### src/rtl/vq_topk_select.sv
// Top-K element selector for the DAC mismatch-shaping path.
// Picks the K largest of 18 weights, one per clock, lowest index on ties.
module vq_topk_select #(
  parameter int N_EL = 18,
  parameter int W    = 7,
  parameter int KW   = 5
) (
  input  logic              clk,
  input  logic              rst,
  input  logic              start,
  input  logic [KW-1:0]     k_in,
  input  logic [N_EL*W-1:0] w_in,
  output logic              busy,
  output logic              pick_valid,
  output logic [4:0]        pick_idx,
  output logic [W-1:0]      pick_val,
  output logic [N_EL-1:0]   sel_mask,
  output logic              done
);

  typedef enum logic {IDLE, SEARCH} state_t;

  state_t state, state_nx;

  logic [N_EL-1:0][W-1:0] wr;
  logic [KW-1:0]          keff;
  logic [KW-1:0]          cnt;
  logic [KW-1:0]          cnt_inc;
  logic [KW-1:0]          kclamp;
  logic [4:0]             best_i;
  logic [W-1:0]           best_v;
  logic                   found;
  logic                   take;
  logic                   fin;
  logic                   accept;

  assign busy    = (state == SEARCH);
  assign cnt_inc = cnt + 1'b1;
  assign kclamp  = (k_in > KW'(N_EL)) ? KW'(N_EL) : k_in;

  // Masked argmax; strict '>' keeps the lowest index on ties.
  always_comb begin
    best_i = '0;
    best_v = '0;
    found  = 1'b0;
    for (int i = 0; i < N_EL; i++) begin
      if (!sel_mask[i] && (!found || wr[i] > best_v)) begin
        found  = 1'b1;
        best_v = wr[i];
        best_i = 5'(i);
      end
    end
  end

  always_comb begin
    state_nx = state;
    take     = 1'b0;
    fin      = 1'b0;
    accept   = 1'b0;
    unique case (state)
      IDLE: begin
        if (start) begin
          accept   = 1'b1;
          state_nx = SEARCH;
        end
      end
      SEARCH: begin
        if (cnt == keff) begin
          fin      = 1'b1;
          state_nx = IDLE;
        end else begin
          take = 1'b1;
          if (cnt_inc == keff) begin
            fin      = 1'b1;
            state_nx = IDLE;
          end
        end
      end
      default: state_nx = IDLE;
    endcase
  end

  always_ff @(posedge clk or posedge rst) begin
    if (rst) begin
      state <= IDLE;
    end else begin
      state <= state_nx;
    end
  end

  always_ff @(posedge clk or posedge rst) begin
    if (rst) begin
      wr         <= '0;
      keff       <= '0;
      cnt        <= '0;
      sel_mask   <= '0;
      pick_valid <= 1'b0;
      pick_idx   <= '0;
      pick_val   <= '0;
      done       <= 1'b0;
    end else begin
      pick_valid <= take;
      done       <= fin;
      if (accept) begin
        wr       <= w_in;
        keff     <= kclamp;
        cnt      <= '0;
        sel_mask <= '0;
      end
      if (take) begin
        sel_mask <= sel_mask | (N_EL'(1) << best_i);
        pick_idx <= best_i;
        pick_val <= best_v;
        cnt      <= cnt_inc;
      end
    end
  end

endmodule
### config.mk
export PLATFORM = asap7
export DESIGN_NAME = vq_topk_select
export DESIGN_NICKNAME = d
export VERILOG_FILES = /design/src/rtl/vq_topk_select.sv
export SDC_FILE = /design/constraint.sdc
export NUM_CORES = 1
export LEC_CHECK = 0
export ABC_AREA = 0
export BUFFER_PORTS_ARGS = -buffer_cell BUFx2_ASAP7_75t_R
export CAP_MARGIN = 20
export CELL_PAD_IN_SITES_DETAIL_PLACEMENT = 1
export CELL_PAD_IN_SITES_GLOBAL_PLACEMENT = 2
export CORE_ASPECT_RATIO = 0.6
export CORE_MARGIN = 1
export CORE_UTILIZATION = 36
export CORNER = TC
export CTS_CLUSTER_SIZE = 30
export DETAILED_ROUTE_END_ITERATION = 8
export PLACE_DENSITY = 0.83
export SLEW_MARGIN = 10
export SYNTH_ARGS = -nofsm -noshare
export SYNTH_HDL_FRONTEND = slang
export SYNTH_SLANG_ARGS = --single-unit
### constraint.sdc
# times in ps, capacitances in fF
create_clock -name clk -period 2790 [get_ports clk]
set_input_delay 279 -clock clk [delete_from_list [all_inputs] [get_ports clk]]
set_output_delay 279 -clock clk [all_outputs]
set_load 3 [all_outputs]
==> results of run 1 <==
[kinds of logic after synthesis]
family	count (synthesis)	synth area share [%]
fa+ha+maj	32	1.746
simple gates	749	29.11
buf+inv	282	7.348
xor+xnor	28	1.898
other cells	1	0.01819
flops	169	26.64
compound gates	660	33.24
[synthesized netlist by cell type, types with 26 or more instances]
cell / count
NOR2x1_ASAP7_75t_R: 69
AOI21x1_ASAP7_75t_R: 45
INVx1_ASAP7_75t_R: 171
MAJx2_ASAP7_75t_R: 32
OAI21x1_ASAP7_75t_R: 53
OA211x2_ASAP7_75t_R: 70
OR2x2_ASAP7_75t_R: 163
DFFASRHQNx1_ASAP7_75t_R: 169
AO21x1_ASAP7_75t_R: 126
BUFx2_ASAP7_75t_R: 69
AND2x2_ASAP7_75t_R: 110
AND3x1_ASAP7_75t_R: 82
NAND2x1_ASAP7_75t_R: 138
OA21x2_ASAP7_75t_R: 196
OR4x1_ASAP7_75t_R: 26
OR3x1_ASAP7_75t_R: 85
AO211x2_ASAP7_75t_R: 27
[state kept, by name, summed over array words and instances (netlist names)]
signal	flops
busy	1
cnt	5
done	1
pick_valid	1
sel_mask	18
pick_idx	5
keff	5
pick_val	7
wr	126
[timing repair]
action                     in CTS  in global routing
setup endpoints to repair      30                 30
setup buffers                  38                 19
resized for setup              47                 20
pin swaps                      47                 36
gates cloned                   15                  4
[worst paths after layout]
kind,end,start
hold / removal,sel_mask[17]$_DFFE_PP0P_,sel_mask[17]$_DFFE_PP0P_
setup / recovery,pick_val[3]$_DFFE_PP0P_,sel_mask[0]$_DFFE_PP0P_
hold reg to reg,sel_mask[17]$_DFFE_PP0P_,sel_mask[17]$_DFFE_PP0P_
min in group asynchronous,pick_valid$_DFF_PP0_,rst
setup reg to reg,pick_val[3]$_DFFE_PP0P_,sel_mask[0]$_DFFE_PP0P_
max in group asynchronous,wr[37]$_DFFE_PP0P_,rst
[cell type report]
| class | count | area [um2] |
|---|---|---|
| fillers | 4508 | 349.4 |
| clock buffers | 18 | 5.482 |
| well taps | 183 | 5.336 |
| repair buffers | 604 | 53.36 |
| clock inverters | 12 | 2.391 |
| tie cells | 169 | 7.392 |
| inverters | 173 | 7.655 |
| flip-flops and latches | 169 | 64.06 |
| multi-input cells | 1477 | 161.6 |
[per-stage QoR]
stage | worst slack [ps] | utilization, %
floorplan | -268.0 | -
global placement | -326.5 | 44.12
detailed placement | -396.3 | 44.12
CTS | -330.7 | 46.33
global route | -439.9 | 46.79
finish | -380.4 | 46.79
[cell usage in the layout, fill, tap and decap left out, types with 6 or more instances in the layout]
cell type / synthesis / final
BUFx4f_ASAP7_75t_R: 5 / 6
AO32x1_ASAP7_75t_R: 22 / 22
AND5x1_ASAP7_75t_R: 8 / 7
AO21x1_ASAP7_75t_R: 126 / 118
OA21x2_ASAP7_75t_R: 196 / 197
OR4x1_ASAP7_75t_R: 26 / 26
AND2x2_ASAP7_75t_R: 110 / 108
OR3x1_ASAP7_75t_R: 85 / 85
OA22x2_ASAP7_75t_R: 12 / 12
BUFx16f_ASAP7_75t_R: 0 / 16
NAND2x1_ASAP7_75t_R: 138 / 134
TIEHIx1_ASAP7_75t_R: 1 / 169
AO221x1_ASAP7_75t_R: 20 / 17
AND4x1_ASAP7_75t_R: 17 / 15
XNOR2x2_ASAP7_75t_R: 22 / 22
OA211x2_ASAP7_75t_R: 70 / 71
AO21x2_ASAP7_75t_R: 1 / 9
AND3x1_ASAP7_75t_R: 82 / 75
AO31x2_ASAP7_75t_R: 11 / 13
OA31x2_ASAP7_75t_R: 12 / 15
OAI21x1_ASAP7_75t_R: 53 / 53
NAND3x1_ASAP7_75t_R: 21 / 21
INVx1_ASAP7_75t_R: 171 / 169
AO22x1_ASAP7_75t_R: 8 / 6
AO221x2_ASAP7_75t_R: 3 / 7
AOI21x1_ASAP7_75t_R: 45 / 45
NOR3x1_ASAP7_75t_R: 20 / 19
OR2x2_ASAP7_75t_R: 163 / 163
BUFx6f_ASAP7_75t_R: 12 / 48
MAJx2_ASAP7_75t_R: 32 / 32
BUFx3_ASAP7_75t_R: 19 / 382
DFFASRHQNx1_ASAP7_75t_R: 169 / 169
NOR2x1_ASAP7_75t_R: 69 / 69
AO211x2_ASAP7_75t_R: 27 / 27
BUFx2_ASAP7_75t_R: 69 / 168
AOI211x1_ASAP7_75t_R: 17 / 17
AOI22x1_ASAP7_75t_R: 16 / 16
AOI221x1_ASAP7_75t_R: 6 / 6
[per-layer routing]
layer | GRT usage (%) | vias to the layer above | wire, um
M1 | - | 8060 | -
M3 | 20.73 | 1303 | 3314
M6 | 0 | 0 | 0
M5 | 2.180 | 2 | 144
M7 | 0 | - | 0
M2 | 29.83 | 12480 | 3312
M4 | 3.011 | 158 | 783
==> metrics.cfg, run 1 <==
[status]
run_status=finished, violations left
violations_in_the_final_reports=negative setup slack

[critical_path]
cp_buf_inv_count=18
cp_data_required_time_ps=2858
critical_path_arrival_ps=3238
critical_path_depth=96
max_stage_delay_ps=68
path_common_cell=OR4x1_ASAP7_75t_R
worst-setup-path-type=reg -> reg
number_of_cells_traversed_by_the_worst_register_to_register_path=96
crit_slowest_cell=DFFASRHQNx1_ASAP7_75t_R
worstSetupEndpointType=flip-flop
path_max_fanout=8
reg2reg_setup_slack_ps=-380
startpoint_type=flip-flop
worst_path_dominant_cell_family=compound AO/OA/AOI/OAI gates

[clock_tree]
clk_path_buf_depth=2
cts_made_buffers=17
root_buffer=BUFx8_ASAP7_75t_R
cts_hold_buf=0
clock_sink_count=169
clock_tree_from_tritoncts=done
clkTransAtPathRegs_ps=16
cts_htree_levels=4
insertion_delay_ps=93

[route]
route.antenna.remaining_nets=0
num_vias=22000
number_of_detailed_route_iterations_in_the_first_pass=6
drc=0
avgRoutedWirePerCell_um=2.693
drt-vias-per-instance=7.843
drtIter0Drc=523
detail_route.wirelength_um=7555

[min_path]
worst_hold_path_type=reg -> reg
hold_depth=1

[die]
floorplan.die.width_um=35.37
chipHeight_um=22.02
placementRows=73
boundaryPins=167
placeableCoreArea_um2=656.7
floorplan.initialDensity_pct=36.62
dieArea_um2=778.8

[global_route]
first_pass_grt_wire_length_um=11270
overflow=0
grt_max_degree=126
number_of_global_route_vias_before_repair=20090
groute.usage.overall_pct=11.39

[logic_synthesis]
postSynthRegisterBits=169
postSynth.topFlopCell=DFFASRHQNx1_ASAP7_75t_R
synth_area_leader_cell=DFFASRHQNx1_ASAP7_75t_R
yosysWarningCount=1
postSynth.asyncResetShare_pct=100.0
synth_top_cells_by_area=DFFASRHQNx1_ASAP7_75t_R 27%, OA21x2_ASAP7_75t_R 8.3%, OR2x2_ASAP7_75t_R 5.9%
synthesis.instances=1921
syn-mean-instance-area_um2=0.1252
syn-cell-area_um2=240.5
share_of_the_yosys_chip_area_belonging_to_registers_pct=26.64
synth.top_cell.area_share_pct=26.64
synth_cell_types=54

[cells_and_area]
nNetsFinal=2745
layout-drive-gt1-share_pct=51.49
antenna-diode-count=0
finish.cell_count_without_fillers=2805
final_design_area_no_fill_um2=307.3
flow.area_growth_from_synthesis_pct=27.77

[sta]
hold_violations=0
fmax_mhz=315.4
clock_skew_ps=14.86
final_total_negative_setup_slack_ps=-11040
worstMarginPinSlew_ps=239.5
hold-worst-slack_ps=55.85
grt_setup_unrepaired=true
final_critical_path_setup_slack_ps=-380.4
timing.final.setup_violations=30
slew_headroom_pct=25.17
timing_max_transition_violations_final=0
final.period_utilization_pct=113.6
timing.final.crit_period_ps=3170

[placement]
detailedPlacementHpwl_um=5854
number_of_buffer_cells_added_on_primary_ports=166
place.gp.congestion=0.6123
detailed_place.area_um2=289.7
dpl.cell_count=2701

[run]
max_cap_viol_count=0

Power of run 1 is not shown: default switching activity piles up to over one toggle a cycle in this logic, so the estimate is an artifact.
==> inputs of run 2 (changes only) <==
Settings changed: ABC_AREA 0 to 1, PLACE_DENSITY 0.83 to 0.84.
==> run 2 against run 1 <==
The flow still finishes with violations (negative setup slack). Sequential cell count is the same. Critical path depth rose by 60. Worst hold slack gained 1.8 ps. Clock skew is 0.24 ps lower. Final cell count increased by 30%. First-iteration DRC count down 37%. Non-clock buffer count is 182 higher. Synthesized area is 22% higher.
==> metrics.cfg, run 2 <==
[status]
run_status=finished, violations left
violations_in_the_final_reports=negative setup slack

[logic_synthesis]
yosysWarningCount=1  ; unchanged
synth.top_cell.area_share_pct=21.77  ; -4.9 points
most_numerous_cell_types_in_the_synthesized_netlist=414 x INVx1_ASAP7_75t_R, 370 x NAND2x1_ASAP7_75t_R, 363 x OAI21x1_ASAP7_75t_R
syn-cell-area_um2=294.3  ; +22%
synth_top_cells_by_area=DFFASRHQNx1_ASAP7_75t_R 22%, OAI21x1_ASAP7_75t_R 14%, AOI21x1_ASAP7_75t_R 13%
synth_area_leader_cell=DFFASRHQNx1_ASAP7_75t_R
synth_most_common_cell=INVx1_ASAP7_75t_R
share_of_the_yosys_chip_area_belonging_to_registers_pct=21.77  ; -4.9 points
postSynthRegisterBits=169  ; unchanged
postSynth.topFlopCell=DFFASRHQNx1_ASAP7_75t_R
synthesis.instances=2588  ; +35%
syn-mean-instance-area_um2=0.1137  ; -9.2%
postSynth.asyncResetShare_pct=100.0  ; unchanged
synth_cell_types=38  ; -30%

[clock_tree]
cts_hold_buf=0  ; unchanged
root_buffer=BUFx8_ASAP7_75t_R
cts_htree_levels=4  ; unchanged
clk_path_buf_depth=2  ; unchanged
clock_sink_count=169  ; unchanged
clkTransAtPathRegs_ps=14  ; -2 ps
cts_made_buffers=17  ; unchanged
insertion_delay_ps=92  ; about the same
clock_tree_from_tritoncts=done

[critical_path]
path_max_fanout=8  ; unchanged
max_stage_delay_ps=63  ; -5 ps
startpoint_type=flip-flop
worst-setup-path-type=reg -> reg
reg2reg_setup_slack_ps=-487  ; -106 ps
worstSetupEndpointType=flip-flop
crit_slowest_cell=DFFASRHQNx1_ASAP7_75t_R
critical_path_arrival_ps=3338  ; +100 ps
path_common_cell=AOI21x1_ASAP7_75t_R
cp_data_required_time_ps=2852  ; -6 ps

[cells_and_area]
largest_reg_flops=126  ; unchanged
antenna-diode-count=0  ; unchanged
final_design_area_no_fill_um2=377.2  ; +23%
flow.area_growth_from_synthesis_pct=28.19
post-route-util_pct=46.77  ; about the same
largest_registers=wr: 126 flops, sel_mask: 18 flops, pick_val: 7 flops
max_flop_register=wr
nNetsFinal=3576  ; +30%
layout_commonest_cell=BUFx3_ASAP7_75t_R
layout-drive-gt1-share_pct=28.90  ; -23 points
commonest_cells_after_routing_fill_and_taps_aside=534 x BUFx3_ASAP7_75t_R, 410 x INVx1_ASAP7_75t_R, 363 x OAI21x1_ASAP7_75t_R

[sta]
final_critical_path_setup_slack_ps=-486.6  ; -106.2 ps
final_total_negative_setup_slack_ps=-14300  ; -3260 ps
timing.final.setup_violations=30  ; unchanged
grt_setup_unrepaired=true
hold_violations=0  ; unchanged
timing_max_transition_violations_final=0  ; unchanged
timing.final.crit_period_ps=3277  ; +106.2 ps
clock_skew_ps=14.62  ; -0.2408 ps
worstMarginPinSlew_ps=293.6  ; +54.09 ps
final.period_utilization_pct=117.4  ; +3.8 points
hold-worst-slack_ps=57.70  ; +1.847 ps
fmax_mhz=305.2  ; -3.2%
slew_headroom_pct=8.263  ; -17 points

[route]
num_vias=25980  ; +18%
drt-vias-per-instance=7.107  ; -9.4%
drtIter0Drc=329  ; -37%
number_of_detailed_route_iterations_in_the_first_pass=4  ; -2
route.antenna.remaining_nets=0  ; unchanged
detail_route.wirelength_um=8714  ; +15%
avgRoutedWirePerCell_um=2.383  ; -12%
drc=0  ; unchanged

[die]
floorplan.die.width_um=38.91  ; +10%
placeableCoreArea_um2=806.6  ; +23%
boundaryPins=167  ; unchanged
dieArea_um2=939.5  ; +21%
chipHeight_um=24.15  ; +9.7%
floorplan.initialDensity_pct=36.48  ; -0.14 points
placementRows=81  ; +11%

[placement]
place.gp.congestion=0.5919  ; -3.3%
detailedPlacementHpwl_um=7004  ; +20%
number_of_buffer_cells_added_on_primary_ports=166  ; unchanged
detailed_place.area_um2=354.5  ; +22%

[global_route]
first_pass_grt_wire_length_um=13340  ; +18%
number_of_global_route_vias_before_repair=24510  ; +22%
overflow=0  ; unchanged
groute.usage.overall_pct=11.08  ; -0.31 points
grt_max_degree=110  ; -13%

[run]
max_cap_viol_count=0  ; unchanged

[min_path]
worst_hold_path_type=reg -> reg

-- run 2: cell count changes in the layout (fill, tap and decap cells not counted), sizes merged, moves of 77 or more --
cell   before  now
OAI21      53  363
AOI21      45  318
INV       180  438
NAND2     139  383
NOR2       69  299
OA21      197    3
BUF       622  806
OR2       163    1
OR3        86    1
AND2      110   33
-- run 2: area by class of cell --
cell class | instances | area [um2]
Clock buffer | 20 | 5.628
Tie cell | 169 | 7.392
Multi-Input combinational cell | 1871 | 202.3
Tap cell | 203 | 5.919
Timing Repair inverter | 1 | 0.08748
Sequential cell | 169 | 64.06
Fill cell | 5733 | 429.4
Inverter | 427 | 19.07
Clock inverter | 10 | 0.8894
Timing Repair Buffer | 786 | 71.86
-- run 2: worst paths after layout --
| check | startpoint | end | depth (start not counted) |
|---|---|---|---|
| max in group asynchronous | rst | wr[107]$_DFFE_PP0P_ | 4 |
| worst max-delay path | sel_mask[0]$_DFFE_PP0P_ | pick_val[2]$_DFFE_PP0P_ | 156 |
| worst min register to register | pick_idx[3]$_DFFE_PP0P_ | pick_idx[3]$_DFFE_PP0P_ | 1 |
| worst max register to register | sel_mask[0]$_DFFE_PP0P_ | pick_val[2]$_DFFE_PP0P_ | 156 |
| worst min-delay path | pick_idx[3]$_DFFE_PP0P_ | pick_idx[3]$_DFFE_PP0P_ | 1 |
| min in group asynchronous | rst | wr[34]$_DFFE_PP0P_ | 2 |
-- run 2: critical path: cells and delay by family, from the launching register on --
family | cells | cell delay [ps]
flip-flops | 1 | 63
buffers and inverters | 31 | 838
AO/OA/AOI/OAI | 57 | 1078
AND/OR/NAND/NOR | 68 | 1214
-- run 2: cells by family (layout without fill, tap and decap cells) --
logic type                after synthesis  in the layout  share of synthesized area [%]
DFF                                   169            169                          21.77
buffers and inverters                 548           1244                          11.58
and+or+nand+nor                       989            990                          32.95
AOI/OAI and AO/OA                     870            870                          33.09
xor gates and xnor gates               11             11                         0.5995
other                                   1            169                        0.01486
-- run 2: timing repair --
item	in CTS	in global routing
gates cloned	12	3
setup buffers	62	32
setup endpoints to repair	30	30
gates resized for setup	75	48
pin swaps	93	103
-- run 2: layer usage --
layer	GRT usage, %	part of all wire [%]	routed length [um]
M7	0	0	0
M6	0	0.011	1
M5	2.149	2.0	173
M4	2.259	7.8	681
M3	20.42	45	3946
M2	29.46	45	3910
-- run 2: metrics by stage --
step / setup slack, ps / cells
2_1_floorplan: -389.3 / 2756
3_3_place_gp: -391.0 / 3522
3_5_place_dp: -499.4 / 3522
4_1_cts: -453.1 / 3625
5_1_grt: -629.7 / 3656
6_report: -486.6 / 3656
Power of run 2 is left out for the same reason.
==> inputs of run 3 (changes only) <==
Settings changed: CTS_CLUSTER_SIZE 30 to 40, REMOVE_ABC_BUFFERS set to 1, SLEW_MARGIN 10 to unset.
==> run 3 against run 2 <==
The flow still finishes with violations (negative setup slack). Maximum frequency down 0.37%. Largest cell class unchanged. Clock skew down 6.0 ps. Global-route usage down 0.31 points. Clock-buffer cell count down 2. Register-to-register slack worse by 12 ps. Utilization down 0.12 points. Worst hold slack worse by 0.16 ps. Worst setup slack worse by 12 ps. Routed wire length down 3.3%.
==> metrics.cfg, run 3 (synthesized netlist as in run 2, its figures left out) <==
[die]
boundaryPins=167  ; unchanged
chipHeight_um=24.15  ; unchanged
floorplan.die.width_um=38.91  ; unchanged
floorplan.initialDensity_pct=36.48  ; unchanged
placementRows=81  ; unchanged
placeableCoreArea_um2=806.6  ; unchanged
dieArea_um2=939.5  ; unchanged

[sta]
worstMarginPinSlew_ps=287.6  ; -5.982 ps
final_critical_path_setup_slack_ps=-498.8  ; -12.20 ps
timing.final.setup_violations=30  ; unchanged
hold_violations=0  ; unchanged
final_total_negative_setup_slack_ps=-14538  ; -237.7 ps
timing_max_transition_violations_final=0  ; unchanged
fmax_mhz=304.1  ; -0.37%
timing.final.crit_period_ps=3289  ; +12.20 ps
final.period_utilization_pct=117.9  ; +0.44 points
clock_skew_ps=8.597  ; -6.026 ps
slew_headroom_pct=10.13  ; +1.9 points
grt_setup_unrepaired=true

[route]
drt-vias-per-instance=7.058  ; -0.70%
avgRoutedWirePerCell_um=2.311  ; -3.1%
drc=0  ; unchanged
drtIter0Drc=397  ; +21%
num_vias=25750  ; -0.92%
detail_route.wirelength_um=8429  ; -3.3%
route.antenna.remaining_nets=0  ; unchanged
number_of_detailed_route_iterations_in_the_first_pass=4  ; unchanged

[cells_and_area]
layout_commonest_cell=BUFx3_ASAP7_75t_R
nNetsFinal=3566  ; -0.28%
layout-drive-gt1-share_pct=28.13  ; -0.77 points
final_design_area_no_fill_um2=376.3  ; -0.25%
largest_registers=wr: 126 flops, sel_mask: 18 flops, pick_val: 7 flops
post-route-util_pct=46.65  ; -0.12 points
final.fill_count=5744  ; +0.19%
largest_reg_flops=126  ; unchanged
max_flop_register=wr
antenna-diode-count=0  ; unchanged
flow.area_growth_from_synthesis_pct=27.87
commonest_cells_after_routing_fill_and_taps_aside=527 x BUFx3_ASAP7_75t_R, 410 x INVx1_ASAP7_75t_R, 363 x OAI21x1_ASAP7_75t_R

[critical_path]
max_stage_delay_ps=66  ; +4 ps
worstSetupEndpointType=flip-flop
path_common_cell=AOI21x1_ASAP7_75t_R
startpoint_type=flip-flop
worstSetupStartpoint=sel_mask[0]$_DFFE_PP0P_
worst-setup-path-type=reg -> reg
cp_data_required_time_ps=2848  ; -4 ps
crit_slowest_cell=DFFASRHQNx1_ASAP7_75t_R
path_max_fanout=8  ; unchanged
critical_path_arrival_ps=3347  ; +8 ps
worst_r2r_startpoint=sel_mask[0]$_DFFE_PP0P_

[global_route]
first_pass_grt_wire_length_um=13080  ; -2.0%
grt_max_degree=108  ; -1.8%
overflow=0  ; unchanged
groute.usage.overall_pct=10.77  ; -0.31 points
number_of_global_route_vias_before_repair=24720  ; +0.85%

[clock_tree]
clock_tree_from_tritoncts=done
cts_htree_levels=4  ; unchanged
clock_sink_count=169  ; unchanged
cts_hold_buf=0  ; unchanged
root_buffer=BUFx8_ASAP7_75t_R
cts_made_buffers=17  ; unchanged
clkTransAtPathRegs_ps=17  ; +2 ps
insertion_delay_ps=88  ; -4 ps
clk_path_buf_depth=2  ; unchanged

[placement]
place.gp.congestion=0.5889  ; -0.51%
detailedPlacementHpwl_um=6623  ; -5.5%
number_of_buffer_cells_added_on_primary_ports=166  ; unchanged
detailed_place.area_um2=351.6  ; -0.81%

[status]
violations_in_the_final_reports=negative setup slack
run_status=finished, violations left

[run]
max_cap_viol_count=0  ; unchanged

[min_path]
worst_hold_path_type=reg -> reg
hold_path_startpoint=pick_val[4]$_DFFE_PP0P_

## run 3: path summary, 6_finish.rpt
| kind | slack, ps | cells past startpoint | to |
|---|---|---|---|
| setup / recovery | -499 | 161 | pick_val[2]$_DFFE_PP0P_ |
| hold / removal | 58 | 1 | pick_val[4]$_DFFE_PP0P_ |
| setup reg to reg | -499 | 161 | pick_val[2]$_DFFE_PP0P_ |
| hold reg to reg | 58 | 1 | pick_val[4]$_DFFE_PP0P_ |
| max in group asynchronous | 2362 | 4 | wr[116]$_DFFE_PP0P_ |
| min in group asynchronous | 227 | 2 | wr[56]$_DFFE_PP0P_ |
## run 3: area by class of cell
cell class	count	area (um2)	share of cell area (%)
clock inverter	14	2.726	0.7246
timing repair inverter	1	0.08748	0.02325
multi-input combinational	1870	200.8	53.36
inverter	427	19.10	5.076
clock buffer	18	5.380	1.430
timing repair buffer	777	70.83	18.82
sequential	169	64.06	17.03
tap	203	5.919	1.573
tie	169	7.392	1.964
## run 3: routing by layer
layer  routed length, um  vias to the layer above  track usage, %  share of wire [%]
M7                     0                        -               0                  0
M6                     0                        0               0                  0
M5                   181                        0           2.119                2.1
M4                   592                      167           2.025                7.0
M3                  3963                     1070           20.93                 47
M2                  3692                    14600           27.47                 44
M1                     -                     9913               -                  -
## run 3: stage by stage
step,instances,hold slack (ps),setup WS [ps]
2_1_floorplan,2635,55.23,-1279
3_3_place_gp,3507,57.46,-400.3
3_5_place_dp,3507,58.00,-481.8
4_1_cts,3608,57.59,-446.9
5_1_grt,3648,58.78,-638.0
6_report,3648,57.54,-498.8
## run 3: worst max-delay path: cells and delay by family (launching register included)
kind	cells	cell delay, ps
compound gates	61	1126
simple gates	61	1049
flops	1	66
buf+inv	39	962
## run 3: timing repair
item | in CTS | in global routing
pin swaps | 61 | 196
endpoints found under the setup margin | 30 | 30
setup buffers | 57 | 39
cloned | 12 | 1
resized for setup | 89 | 27
Power of run 3 is left out for the same reason.
